--- src/rtl/cache_pkg.sv ---
// Shared types and address-field helpers for the write-back cache controller.
// Address layout: [1:0] byte, [3:2] word, [IDX+3:4] index, top TAG_BITS tag.
package cache_pkg;

  typedef enum logic [2:0] {
    S_IDLE,
    S_COMPARE,
    S_WRITEBACK,
    S_ALLOCATE,
    S_RESPOND
  } state_t;

  localparam int WORD_LSB = 2;
  localparam int IDX_LSB  = 4;

  function automatic int tag_lsb(input int idx_bits);
    return IDX_LSB + idx_bits;
  endfunction

  function automatic logic [1:0] addr_word(input logic [31:0] addr);
    return addr[WORD_LSB +: 2];
  endfunction

  function automatic logic [31:0] addr_index(input logic [31:0] addr, input int idx_bits);
    return (addr >> IDX_LSB) & ((32'd1 << idx_bits) - 32'd1);
  endfunction

  function automatic logic [31:0] addr_tag(input logic [31:0] addr, input int idx_bits);
    return addr >> tag_lsb(idx_bits);
  endfunction

endpackage

--- src/rtl/cache_shadow_dir.sv ---
// Shadow directory: per-line valid/dirty/tag, mirroring what the cache array
// holds so the controller knows whether and where to write back a victim.
module cache_shadow_dir #(
  parameter  int LINES    = 32,
  parameter  int TAG_BITS = 6,
  localparam int IDX      = $clog2(LINES)
) (
  input  logic                clk,
  input  logic                reset,
  input  logic [IDX-1:0]      idx,
  output logic                rd_valid,
  output logic                rd_dirty,
  output logic [TAG_BITS-1:0] rd_tag,
  input  logic                set_dirty,
  input  logic                clr_dirty,
  input  logic                fill,
  input  logic [TAG_BITS-1:0] fill_tag
);

  logic [LINES-1:0]    valid_q, valid_d;
  logic [LINES-1:0]    dirty_q, dirty_d;
  logic [TAG_BITS-1:0] tag_q [LINES];
  logic [TAG_BITS-1:0] tag_d [LINES];

  assign rd_valid = valid_q[idx];
  assign rd_dirty = dirty_q[idx];
  assign rd_tag   = tag_q[idx];

  // NOTE: start from the current state so every path assigns; no latches.
  always_comb begin
    valid_d = valid_q;
    dirty_d = dirty_q;
    tag_d   = tag_q;
    if (fill) begin
      valid_d[idx] = 1'b1;
      dirty_d[idx] = 1'b0;
      tag_d[idx]   = fill_tag;
    end
    if (set_dirty) dirty_d[idx] = 1'b1;
    if (clr_dirty) dirty_d[idx] = 1'b0;
  end

  // NOTE: this small directory is flops, so it is cleared on reset; a RAM-based
  // store would clear only the valid bits. Sequential state uses <= only.
  always_ff @(posedge clk or negedge reset) begin
    if (!reset) begin
      valid_q <= '0;
      dirty_q <= '0;
      for (int i = 0; i < LINES; i++) tag_q[i] <= '0;
    end else begin
      valid_q <= valid_d;
      dirty_q <= dirty_d;
      tag_q   <= tag_d;
    end
  end

endmodule

--- src/rtl/cache_controller.sv ---
// Write-back, write-allocate controller for a direct-mapped cache array:
// FSM, request latch, saturating hit/miss counters and the shadow directory.
module cache_controller
  import cache_pkg::*;
#(
  parameter  int LINES      = 32,
  parameter  int TAG_BITS   = 6,
  parameter  int BLOCK_BITS = 256,
  parameter  int CNT_BITS   = 16,
  localparam int IDX        = $clog2(LINES),
  localparam int AW         = TAG_BITS + IDX + IDX_LSB
) (
  input  logic                      clk,
  input  logic                      reset,
  input  logic                      cpu_req,
  input  logic                      cpu_we,
  input  logic [AW-1:0]             cpu_addr,
  input  logic [31:0]               cpu_wdata,
  output logic                      cpu_ready,
  output logic [31:0]               cpu_rdata,
  output logic [TAG_BITS-1:0]       c_tag,
  output logic [IDX-1:0]            c_index,
  output logic [1:0]                c_word_sel,
  output logic                      c_write_en,
  output logic [31:0]               c_write_data,
  output logic                      c_load_line,
  output logic [BLOCK_BITS-1:0]     c_block_in,
  input  logic                      c_hit,
  input  logic [31:0]               c_read_word,
  input  logic [BLOCK_BITS-1:0]     c_block_out,
  output logic                      mem_req,
  output logic                      mem_we,
  output logic [TAG_BITS+IDX-1:0]   mem_addr,
  output logic [BLOCK_BITS-1:0]     mem_wdata,
  input  logic [BLOCK_BITS-1:0]     mem_rdata,
  input  logic                      mem_ack,
  output logic [CNT_BITS-1:0]       hit_count,
  output logic [CNT_BITS-1:0]       miss_count
);

  state_t              state_q, state_d;
  logic [AW-1:0]       addr_q, addr_d;
  logic                we_q, we_d;
  logic [31:0]         wdata_q, wdata_d;
  logic [31:0]         rdata_q, rdata_d;
  logic                ready_q, ready_d;
  logic                refill_q, refill_d;
  logic [CNT_BITS-1:0] hit_cnt_q, hit_cnt_d;
  logic [CNT_BITS-1:0] miss_cnt_q, miss_cnt_d;

  logic [31:0]         addr_ext;
  logic [IDX-1:0]      idx;
  logic [TAG_BITS-1:0] tag;
  logic                sd_valid, sd_dirty;
  logic [TAG_BITS-1:0] sd_tag;
  logic                set_dirty, clr_dirty, fill;

  assign addr_ext = 32'(addr_q);
  assign idx      = IDX'(addr_index(addr_ext, IDX));
  assign tag      = TAG_BITS'(addr_tag(addr_ext, IDX));

  cache_shadow_dir #(
    .LINES    (LINES),
    .TAG_BITS (TAG_BITS)
  ) u_dir (
    .clk       (clk),
    .reset     (reset),
    .idx       (idx),
    .rd_valid  (sd_valid),
    .rd_dirty  (sd_dirty),
    .rd_tag    (sd_tag),
    .set_dirty (set_dirty),
    .clr_dirty (clr_dirty),
    .fill      (fill),
    .fill_tag  (tag)
  );

  always_ff @(posedge clk or negedge reset) begin
    if (!reset) state_q <= S_IDLE;
    else        state_q <= state_d;
  end

  always_comb begin
    state_d = state_q;
    unique case (state_q)
      S_IDLE:      if (cpu_req) state_d = S_COMPARE;
      S_COMPARE: begin
        if (c_hit)                     state_d = S_RESPOND;
        else if (sd_valid && sd_dirty) state_d = S_WRITEBACK;
        else                           state_d = S_ALLOCATE;
      end
      S_WRITEBACK: if (mem_ack) state_d = S_ALLOCATE;
      S_ALLOCATE:  if (mem_ack) state_d = S_COMPARE;
      S_RESPOND:   state_d = S_IDLE;
      default:     state_d = S_IDLE;
    endcase
  end

  // Cache-side and memory-side strobes are combinational so a zero-wait ack
  // completes in the state's first cycle.
  always_comb begin
    c_write_en  = 1'b0;
    c_load_line = 1'b0;
    c_block_in  = '0;
    mem_req     = 1'b0;
    mem_we      = 1'b0;
    mem_addr    = '0;
    mem_wdata   = '0;
    set_dirty   = 1'b0;
    clr_dirty   = 1'b0;
    fill        = 1'b0;
    unique case (state_q)
      S_COMPARE: begin
        if (c_hit && we_q) begin
          c_write_en = 1'b1;
          set_dirty  = 1'b1;
        end
      end
      S_WRITEBACK: begin
        mem_req   = 1'b1;
        mem_we    = 1'b1;
        mem_addr  = {sd_tag, idx};
        mem_wdata = c_block_out;
        clr_dirty = mem_ack;
      end
      S_ALLOCATE: begin
        mem_req  = 1'b1;
        mem_addr = {tag, idx};
        if (mem_ack) begin
          c_load_line = 1'b1;
          c_block_in  = mem_rdata;
          fill        = 1'b1;
        end
      end
      default: ;
    endcase
  end

  assign c_tag        = tag;
  assign c_index      = idx;
  assign c_word_sel   = addr_word(addr_ext);
  assign c_write_data = wdata_q;
  assign cpu_ready    = ready_q;
  assign cpu_rdata    = rdata_q;
  assign hit_count    = hit_cnt_q;
  assign miss_count   = miss_cnt_q;

  always_comb begin
    addr_d     = addr_q;
    we_d       = we_q;
    wdata_d    = wdata_q;
    rdata_d    = rdata_q;
    refill_d   = refill_q;
    hit_cnt_d  = hit_cnt_q;
    miss_cnt_d = miss_cnt_q;
    // Registered so the completion pulse lands three cycles after the request.
    ready_d    = (state_q == S_RESPOND);
    unique case (state_q)
      S_IDLE: begin
        if (cpu_req) begin
          addr_d  = cpu_addr;
          we_d    = cpu_we;
          wdata_d = cpu_wdata;
        end
      end
      S_COMPARE: begin
        if (c_hit) begin
          if (!we_q) rdata_d = c_read_word;
          // The re-compare after a refill completes an access already counted as a miss.
          if (!refill_q && hit_cnt_q != '1) hit_cnt_d = hit_cnt_q + CNT_BITS'(1);
        end else if (miss_cnt_q != '1) begin
          miss_cnt_d = miss_cnt_q + CNT_BITS'(1);
        end
      end
      S_ALLOCATE: if (mem_ack) refill_d = 1'b1;
      S_RESPOND:  refill_d = 1'b0;
      default: ;
    endcase
  end

  always_ff @(posedge clk or negedge reset) begin
    if (!reset) begin
      addr_q     <= '0;
      we_q       <= 1'b0;
      wdata_q    <= '0;
      rdata_q    <= '0;
      ready_q    <= 1'b0;
      refill_q   <= 1'b0;
      hit_cnt_q  <= '0;
      miss_cnt_q <= '0;
    end else begin
      addr_q     <= addr_d;
      we_q       <= we_d;
      wdata_q    <= wdata_d;
      rdata_q    <= rdata_d;
      ready_q    <= ready_d;
      refill_q   <= refill_d;
      hit_cnt_q  <= hit_cnt_d;
      miss_cnt_q <= miss_cnt_d;
    end
  end

endmodule

--- config.mk ---
export PLATFORM = ihp-sg13g2
export DESIGN_NAME = cache_controller
export DESIGN_NICKNAME = d
export VERILOG_FILES = /design/src/rtl/cache_pkg.sv /design/src/rtl/cache_shadow_dir.sv /design/src/rtl/cache_controller.sv
export SDC_FILE = /design/constraint.sdc
export NUM_CORES = 1
export LEC_CHECK = 0
export BUFFER_PORTS_ARGS = -buffer_cell sg13g2_buf_1
export CAP_MARGIN = 30
export CORE_AREA = 22 22 400 403
export DETAILED_ROUTE_END_ITERATION = 16
export DIE_AREA = 0 0 422 425
export SYNTH_ARGS = -nofsm -noshare
export SYNTH_HDL_FRONTEND = slang
export SYNTH_HIERARCHICAL = 1
export SYNTH_SLANG_ARGS = --single-unit
--- constraint.sdc ---
create_clock -name clk -period 1.9 [get_ports clk]
set_input_delay 0.19 -clock clk [delete_from_list [all_inputs] [get_ports clk]]
set_output_delay 0.19 -clock clk [all_outputs]
set_load 0.02 [all_outputs]
==> run metrics, run 1 <==
Net Count, Synth 2,610; Fin. Hold Viols 0; count of final setup violators 1; num ports 1,234; Seq/Total Area, Yosys 48.3%; Tcrit/Tclk final 101%; DRT Pass-1 Iters 4; pre-CTS WS 55.1 ps; WL/cell 74.2 um; Worst-Skew Late Latency 290 ps; initial antenna violation count 69; Core Rows 100; CP max-delay cell or4_1; GP Congestion 0.909; synthesized area per cell 18.7 um2; max-fanout violation count 0; warnings from Yosys 4; # port buffers 1,231; post-DP HPWL 241 mm; first-pass GRT wire length 316 mm; peak supply drop 10.0 mV; total of max-cap violations 0; Leakage Power 5950 nW; RSZ-0062 raised after global routing true; Worst Path Buf+Inv 4; Mapped Cells 2,013; fmax 523 MHz; final WL 264 mm; Worst R2R End c_write_data[17]; number of buffers on the longest clock path 3; Crit. Startpoint addr_q[6]; DRC viols 0; placed cell count 3,408; Critical Path End Type output port; Reg clk slew, reported paths 20 ps; Post-DP Area 48,500 um2; Yosys reg bits 371; Reg2Reg Depth 7; failing checks setup timing; H-tree levels 3; status finished, violations left; tap cells 0; Crit Path Class register to output port; Die Span Y 425 um; minimum clock period 1910 ps; synthesized cell area 37,700 um2; core box area 143,000 um2; CP Cell Sequence nor2b_2, buf_8, buf_1, buf_1, nand3_1, nand4_1, or4_1, nand2b_1, a21oi_2, buf_8; Root Driver buf_16; top_reg_cell synth dfrbpq_1; worst rel slew slack 85.1%; grt total ovfl 0; Worst Skew 9.41 ps; clock tree from TritonCTS done; DRT antenna net count 0; r2r startpoint state_q[1]; PnR worst setup slack -12.6 ps; Crit path depth 10; 1st-iter DRT viols 2,450; vias in the first global route 22.7k; largest net degree at the start of global routing 9; CTS Sinks 371; fraction of layout cells with a size suffix above 1 13.5%; crit path to mem_addr[7]; die width 422 um; worst slew pin tran 373 ps; Yosys cell types 33; area growth from synthesis to layout 41.1%; vias per cell 6.62; Startpoint Class register; worst reg2reg setup slack 220 ps; cell area after layout 53,100 um2; hold crit path type primary input to register; Critical Path RT 1710 ps; vias after detailed routing 23.6k; TritonCTS Buffers 56; Crit Path Max Fanout 8; total die area 179,000 um2; Crit path max-delay family simple AND/OR/NAND/NOR gates; Worst Path Arrival 1720 ps; final net count 4,136; worst hold slack 94.8 ps; initial core utilization 26.4%; max-slew violation count 0; CP max stage delay 280 ps; final std cells w/o fill 3,556; GRT Util Overall 18.3%; Pwr Density 691 nW/um2
final cells by class:
cell class	instances	area [um2]
fill	9138	89700
sequential	371	18200
multi-input combinational	1438	17300
timing repair buffer	1658	14900
clock buffer	58	2610
antenna	16	87.1
inverter	14	78.0
clock inverter	1	7.26
where the power goes:
part / internal [mW] / switching, mW
sequential: 14.2 / 1.10
clock: 4.40 / 2.33
combinational: 6.11 / 8.60
flip-flops by register name, indices dropped and copies added (netlist names):
name           flops
u_dir/tag_q      192
c_write_data      32
cpu_rdata         32
u_dir/dirty_q     32
u_dir/valid_q     32
hit_count         16
miss_count        16
addr_q            13
state_q            3
cpu_ready          1
refill_q           1
we_q               1
repair_timing:
item | CTS | global route
setup endpoints to repair | 257 | 434
hold buffers | 13 | 45
setup buffers | 7 | 9
gates resized for setup | 64 | 199
hold endpoints to repair | 13 | 45
pin swaps | 19 | 28
cell usage after synthesis, types with 9 or more instances:
master / instances / area (um2)
or4_1: 9 / 131
dfrbpq_1: 371 / 18200
buf_8: 29 / 684
nor2b_1: 9 / 81.6
or2_1: 31 / 281
xor2_1: 11 / 160
inv_1: 14 / 76.2
and2_1: 530 / 4810
nand2b_1: 21 / 191
buf_1: 61 / 443
mux2_1: 405 / 7350
o21ai_1: 66 / 599
nor2_2: 29 / 316
a22oi_1: 33 / 358
nor2_1: 12 / 87.1
buf_2: 60 / 544
nor4_1: 9 / 98.0
a21oi_1: 17 / 154
nand4_1: 44 / 479
buf_4: 39 / 566
nor3_1: 12 / 109
nand3_1: 120 / 1090
nand2_1: 43 / 312
worst min path at each step:
stage,to,cells after the start,startpoint
3_5_place_dp,u_dir/valid_q[8],1,u_dir/valid_q[8]
3_3_place_gp,u_dir/valid_q[8],1,u_dir/valid_q[8]
4_1_cts,c_write_data[14],2,cpu_wdata[14]
5_1_grt,c_write_data[29],2,cpu_wdata[29]
2_1_floorplan,u_dir/valid_q[0],1,u_dir/valid_q[0]
6_report,addr_q[5],2,cpu_addr[5]
logic make-up after synthesis:
kind of cell / Yosys count / share of synthesized area, %
xor gates and xnor gates: 16 / 0.617
DFF: 371 / 48.3
AOI/OAI and AO/OA: 119 / 3.05
buffers and inverters: 204 / 6.26
muxes: 405 / 19.5
and+or+nand+nor: 898 / 22.3
layout by cell type (no fill, tap or decap), types with 40 or more instances in the layout:
cell | synthesis | routed
nand2_1 | 43 | 40
nand4_1 | 44 | 44
mux2_1 | 405 | 400
buf_1 | 61 | 1299
buf_2 | 60 | 175
and2_1 | 530 | 484
dlygate4sd3_1 | 0 | 58
buf_16 | 1 | 63
o21ai_1 | 66 | 66
dfrbpq_1 | 371 | 366
buf_8 | 29 | 103
and2_2 | 0 | 46
nand3_1 | 120 | 120
through the flow:
stage / util, % / setup TNS, ps / total power [mW]
3_5_place_dp: 34.0 / 0 / 28.9
3_3_place_gp: 33.9 / 0 / 28.8
5_1_grt: 37.2 / -1290 / 37.8
2_1_floorplan: - / 0 / 22.8
4_1_cts: 36.2 / -174 / 36.0
6_report: 37.2 / -12.6 / 36.7
metal layers:
layer	share of wire, %	wire (um)	global-route usage (%)	vias up
Metal3	43	113000	28.1	1418
Metal4	12	30700	7.80	234
Metal2	42	112000	36.8	11700
Metal5	3.2	8450	1.82	-
Metal1	-	-	-	10200
(Power assumes the default switching activity.)
==> run 2, diff against run 1 <==
--- a/config.mk
+++ b/config.mk
@@ -7,9 +7,13 @@
 export LEC_CHECK = 0
 export BUFFER_PORTS_ARGS = -buffer_cell sg13g2_buf_1
 export CAP_MARGIN = 30
-export CORE_AREA = 22 22 400 403
+export CELL_PAD_IN_SITES_DETAIL_PLACEMENT = 1
+export CELL_PAD_IN_SITES_GLOBAL_PLACEMENT = 1
+export CORE_AREA = 22 22 398 401
+export CTS_CLUSTER_SIZE = 6
 export DETAILED_ROUTE_END_ITERATION = 16
-export DIE_AREA = 0 0 422 425
+export DIE_AREA = 0 0 420 423
+export PLACE_DENSITY_LB_ADDON = 0.1
 export SYNTH_ARGS = -nofsm -noshare
 export SYNTH_HDL_FRONTEND = slang
 export SYNTH_HIERARCHICAL = 1
==> run metrics, run 2 (synthesized netlist as in run 1, its figures left out) <==
status finished, violations left; failing checks fanout limit, setup timing; peak supply drop 20.1 mV; max-slew violation count 0; GRT Util Overall 16.5%; vias in the first global route 23.3k; total of max-cap violations 0; most common cell after layout, fill and taps aside buf_1; max-fanout violation count 1; Critical Path End Type output port; worst slew pin tran 422 ps; Fin. Hold Viols 0; number of flip-flops in the largest register 192; hold crit path type primary input to register; Layout Utilization 37.7%; final WL 235 mm; largest net degree at the start of global routing 17; first-pass GRT wire length 291 mm; Root Driver buf_16; Startpoint Class register; count of final setup violators 6; Leakage Power 5600 nW; RSZ-0062 raised after global routing true; most frequent cells in the layout buf_1 (1,356), and2_1 (503), mux2_1 (399); num ports 1,234; minimum clock period 2040 ps; Largest Register u_dir/tag_q; Crit Path Max Fanout 8; TritonCTS Buffers 79; Tcrit/Tclk final 107%; DRC viols 0; Die Span Y 423 um; Critical Path RT 1710 ps; initial antenna violation count 70; H-tree levels 4; core box area 142,000 um2; Worst Path Arrival 1850 ps; WL/cell 65.1 um; fmax 491 MHz; Reg clk slew, reported paths 20 ps; GP Congestion 0.848; total die area 178,000 um2; grt total ovfl 0; Core Rows 100; cell area after layout 53,600 um2; # port buffers 1,231; Worst Skew 21.4 ps; clock tree from TritonCTS done; DRT Pass-1 Iters 5; number of buffers on the longest clock path 3; worst hold slack 64.7 ps; Post-DP Area 47,900 um2; tap cells 0; Pwr Density 716 nW/um2; PnR worst setup slack -137 ps; Power, Total 38.4 mW; die width 420 um; vias per cell 6.46; initial core utilization 26.5%; area growth from synthesis to layout 42.4%; vias after detailed routing 23.3k; final net count 4,184; post-DP HPWL 211 mm; DRT antenna net count 0; fraction of layout cells with a size suffix above 1 12.0%; Worst-Skew Late Latency 330 ps; CTS Sinks 371; Crit Path Class register to output port; worst rel slew slack 83.2%; 1st-iter DRT viols 1,881
run 2: worst paths after layout:
check,start,to,slack [ps],depth (start not counted)
max,addr_q[4],mem_addr[7],-140,11
min reg2reg,u_dir/valid_q[8],u_dir/valid_q[8],280,1
max reg2reg,addr_q[4],state_q[0],180,11
max in group asynchronous,reset,u_dir/valid_q[3],1020,5
min,cpu_addr[7],addr_q[7],60,2
min in group asynchronous,reset,u_dir/tag_q[190],260,2
run 2: final cells by class:
type / count / area [um2]
antenna: 15 / 81.6
multi-input combinational: 1438 / 17200
clock buffer: 81 / 3670
sequential: 371 / 18200
timing repair buffer: 1683 / 14400
inverter: 14 / 78.0
clock inverter: 1 / 5.44
fill: 10000 / 88500
run 2: per-layer routing:
layer   global-route usage (%)  up-vias  routed length (um)
Metal3                    26.9      937              107000
Metal4                    3.17      146               15800
Metal2                    36.8    11900              110000
Metal1                       -    10300                   -
Metal5                   0.344        -                1740
run 2: report_power, final:
part           total [mW]  switching [mW]  internal [mW]
Sequential           15.3            1.11           14.2
Clock                8.99            2.80           6.18
Combinational        14.1            8.22           5.87
Total                38.4            12.1           26.2
run 2: what timing repair did:
action / in CTS / in global routing
hold buffers: 14 / 56
setup buffers: 7 / 8
resized for setup: 123 / 87
pin swaps: 15 / 22
hold endpoints to repair: 14 / 56
setup endpoints to repair: 283 / 403
run 2: stage by stage:
stage	setup slack, ps	setup TNS [ps]	cells
6_report	-137	-653	3603
5_1_grt	-300	-1660	3602
3_3_place_gp	73.1	0	3419
2_1_floorplan	377	0	2013
4_1_cts	-187	-3950	3524
3_5_place_dp	44.5	0	3421
run 2: worst max-delay path, cell delays in order (launching register included):
cell and delay [ps]:
dfrbpq_2 200, buf_16 100, buf_8 100, buf_8 90, mux2_2 200, nand3_1 60
nand4_1 100, buf_2 110, or4_1 290, nand2b_1 70, a21oi_1 80, buf_2 120
==> run 3, diff against run 2 <==
--- a/config.mk
+++ b/config.mk
@@ -9,12 +9,12 @@
 export CAP_MARGIN = 30
 export CELL_PAD_IN_SITES_DETAIL_PLACEMENT = 1
 export CELL_PAD_IN_SITES_GLOBAL_PLACEMENT = 1
-export CORE_AREA = 22 22 398 401
+export CORE_AREA = 22 22 399 402
 export CTS_CLUSTER_SIZE = 6
 export DETAILED_ROUTE_END_ITERATION = 16
-export DIE_AREA = 0 0 420 423
+export DIE_AREA = 0 0 421 424
 export PLACE_DENSITY_LB_ADDON = 0.1
+export SKIP_LAST_GASP = 1
 export SYNTH_ARGS = -nofsm -noshare
 export SYNTH_HDL_FRONTEND = slang
-export SYNTH_HIERARCHICAL = 1
 export SYNTH_SLANG_ARGS = --single-unit
==> run metrics, run 3 <==
Tcrit/Tclk final 102%; peak supply drop 14.1 mV; fmax 514 MHz; Crit. Startpoint addr_q[4]; Fin. Hold Viols 0; Crit Path Max Fanout 8; share of the synthesized area in the top cell type 51.1%; GP Congestion 0.790; H-tree levels 4; largest family of logic cells by synthesized area multiplexers; post-DP HPWL 177 mm; Layout Utilization 36.1%; fill count 10.0k; TritonCTS Buffers 79; number of flip-flops in the largest register 192; Metal3 WL 92.2 mm; # port buffers 1,231; DRC viols 0; complex-gate fraction of the synthesized area 3.35%; failing checks fanout limit, setup timing; num ports 1,234; Synth area leaders dfrbpq_1 (51%), mux2_1 (14%), and2_1 (13%); max-fanout violation count 1; GRT Util Overall 13.8%; top_reg_cell synth dfrbpq_1; r2r startpoint addr_q[7]; Sum Neg Setup Slack -102 ps; tap cells 0; grt total ovfl 0; most frequent cell after synthesis and2_1; initial antenna violation count 19; Mapped Cells 1,835; Net Count, Synth 2,432; count of final setup violators 4; Die Span Y 424 um; Switching Share 29.8%; fraction of layout cells with a size suffix above 1 9.68%; Metal4 Wirelength 10.1 mm; Yosys cell types 35; crit path to mem_addr[8]; Internal Power 26.4 mW; initial core utilization 25.0%; Pwr Density 732 nW/um2; Critical Path End Type output port; Reg2Reg Depth 7; DRT Pass-1 Iters 5; total of max-cap violations 0; Crit Path Class register to output port; worst slew pin tran 367 ps; vias after detailed routing 20.8k; WL/cell 59.1 um; Seq pwr share 41.1%; core box area 142,000 um2; synthesized area per cell 19.4 um2; Startpoint Class register; final WL 199 mm; total die area 179,000 um2; RSZ-0062 raised after global routing true; worst rel slew slack 85.3%; Logic pwr share 35.0%; Routed Metal2 length 94.8 mm; Seq/Total Area, Yosys 51.1%; clock tree from TritonCTS done; vias per cell 6.16; Worst-Skew Late Latency 330 ps; vias in the first global route 21.8k; DRT antenna net count 0; post-synthesis xor/xnor area fraction 1.14%; post-synthesis mux area share 20.2%; PnR worst setup slack -46.9 ps; Worst R2R End u_dir.tag_q[69]; Reg clk slew, reported paths 20 ps; final net count 3,964; Root Driver buf_16; most frequent cells in the layout buf_1 (1,379), and2_1 (519), dfrbpq_1 (367); first-pass GRT wire length 252 mm; Critical Path RT 1710 ps; post-synthesis simple-gate area fraction 19.4%; Yosys top cell by area dfrbpq_1; Core Rows 100; Worst Path Arrival 1760 ps; area growth from synthesis to layout 44.3%; hold crit path type primary input to register; max-slew violation count 0; minimum clock period 1950 ps; CTS Sinks 371; Leakage Power 5770 nW; worst reg2reg setup slack 270 ps; largest net degree at the start of global routing 17; Largest Register u_dir.tag_q; Switch Pwr 11.2 mW; Worst Skew 10.5 ps; number of buffers on the longest clock path 3; synthesized cell area 35,600 um2; clock network power share 23.9%; most common cell after layout, fill and taps aside buf_1; status finished, violations left; die width 421 um; top post-synthesis cells by count and2_1 (523), dfrbpq_1 (371), mux2_1 (282); Yosys reg bits 371; 1st-iter DRT viols 1,355; warnings from Yosys 1
-- run 3: repair_timing --
item                                    4_1_cts  5_1_grt
pin swaps                                     8       17
gates resized for setup                      83      102
endpoints found under the setup margin      284      331
hold buffers                                 33       22
setup buffers                                 9       13
endpoints found under the hold margin        33       22
-- run 3: final cells by class --
type | count | area, um2 | area share (%)
Antenna cell | 5 | 27.2 | 0.0530
Sequential cell | 371 | 18200 | 35.4
Multi-Input combinational cell | 1255 | 15700 | 30.7
Clock buffer | 81 | 3670 | 7.15
Clock inverter | 1 | 5.44 | 0.0106
Inverter | 11 | 63.5 | 0.124
Timing Repair Buffer | 1649 | 13700 | 26.6
-- run 3: metal layers --
layer / up-vias / GRT usage, % / share of wire (%)
Metal5: - / 0.460 / 1.1
Metal4: 82 / 2.04 / 5.1
Metal3: 621 / 23.0 / 46
Metal2: 10500 / 30.8 / 48
Metal1: 9564 / - / -
-- run 3: cell families (layout without fill, tap and decap cells) --
logic type / Yosys count / count (layout)
mux: 336 / 336
simple gates: 768 / 768
other cells: 0 / 5
compound gates: 123 / 123
flops: 371 / 371
xor+xnor: 28 / 28
buf+inv: 209 / 1742
-- run 3: how the worst min path moves through the flow --
stage / start / to / depth (start not counted)
after floorplan: u_dir.tag_q[156] / u_dir.tag_q[156] / 2
after global placement: u_dir.tag_q[150] / u_dir.tag_q[150] / 2
after detailed placement: u_dir.tag_q[151] / u_dir.tag_q[151] / 2
after CTS: cpu_wdata[28] / c_write_data[28] / 2
after global routing: c_read_word[22] / cpu_rdata[22] / 2
final: cpu_wdata[12] / c_write_data[12] / 2
-- run 3: worst max-delay path, cell delays in order (launching register included) --
cell and delay [ps]:
dfrbpq_2 240, buf_16 110, buf_2 170, mux4_1 290, mux4_1 220, nand2_1 70, nand3_1 90, and2_2 140
buf_2 110
-- run 3: metrics by stage --
step / total power [mW] / hold WS, ps / area, um2 / cells / worst slack (ps)
5_1_grt: 39.0 / 0.874 / 51400 / 3373 / -253
3_5_place_dp: 28.1 / 278 / 45900 / 3212 / -7.44
6_report: 37.6 / 64.4 / 51400 / 3373 / -46.9
2_1_floorplan: 22.6 / 262 / 35600 / 1835 / 318
4_1_cts: 37.3 / 0.395 / 50500 / 3335 / -158
3_3_place_gp: 27.9 / 273 / 45900 / 3211 / -15.2
-- run 3: power groups by stage --
stage / Combinational, mW / Sequential (mW) / Clock (mW)
final: 13.2 / 15.5 / 8.97
after global routing: 14.0 / 15.7 / 9.32
after CTS: 12.9 / 15.5 / 9.01
after detailed placement: 12.6 / 15.5 / 0
after global placement: 12.5 / 15.5 / 0
after floorplan: 6.96 / 15.6 / 0
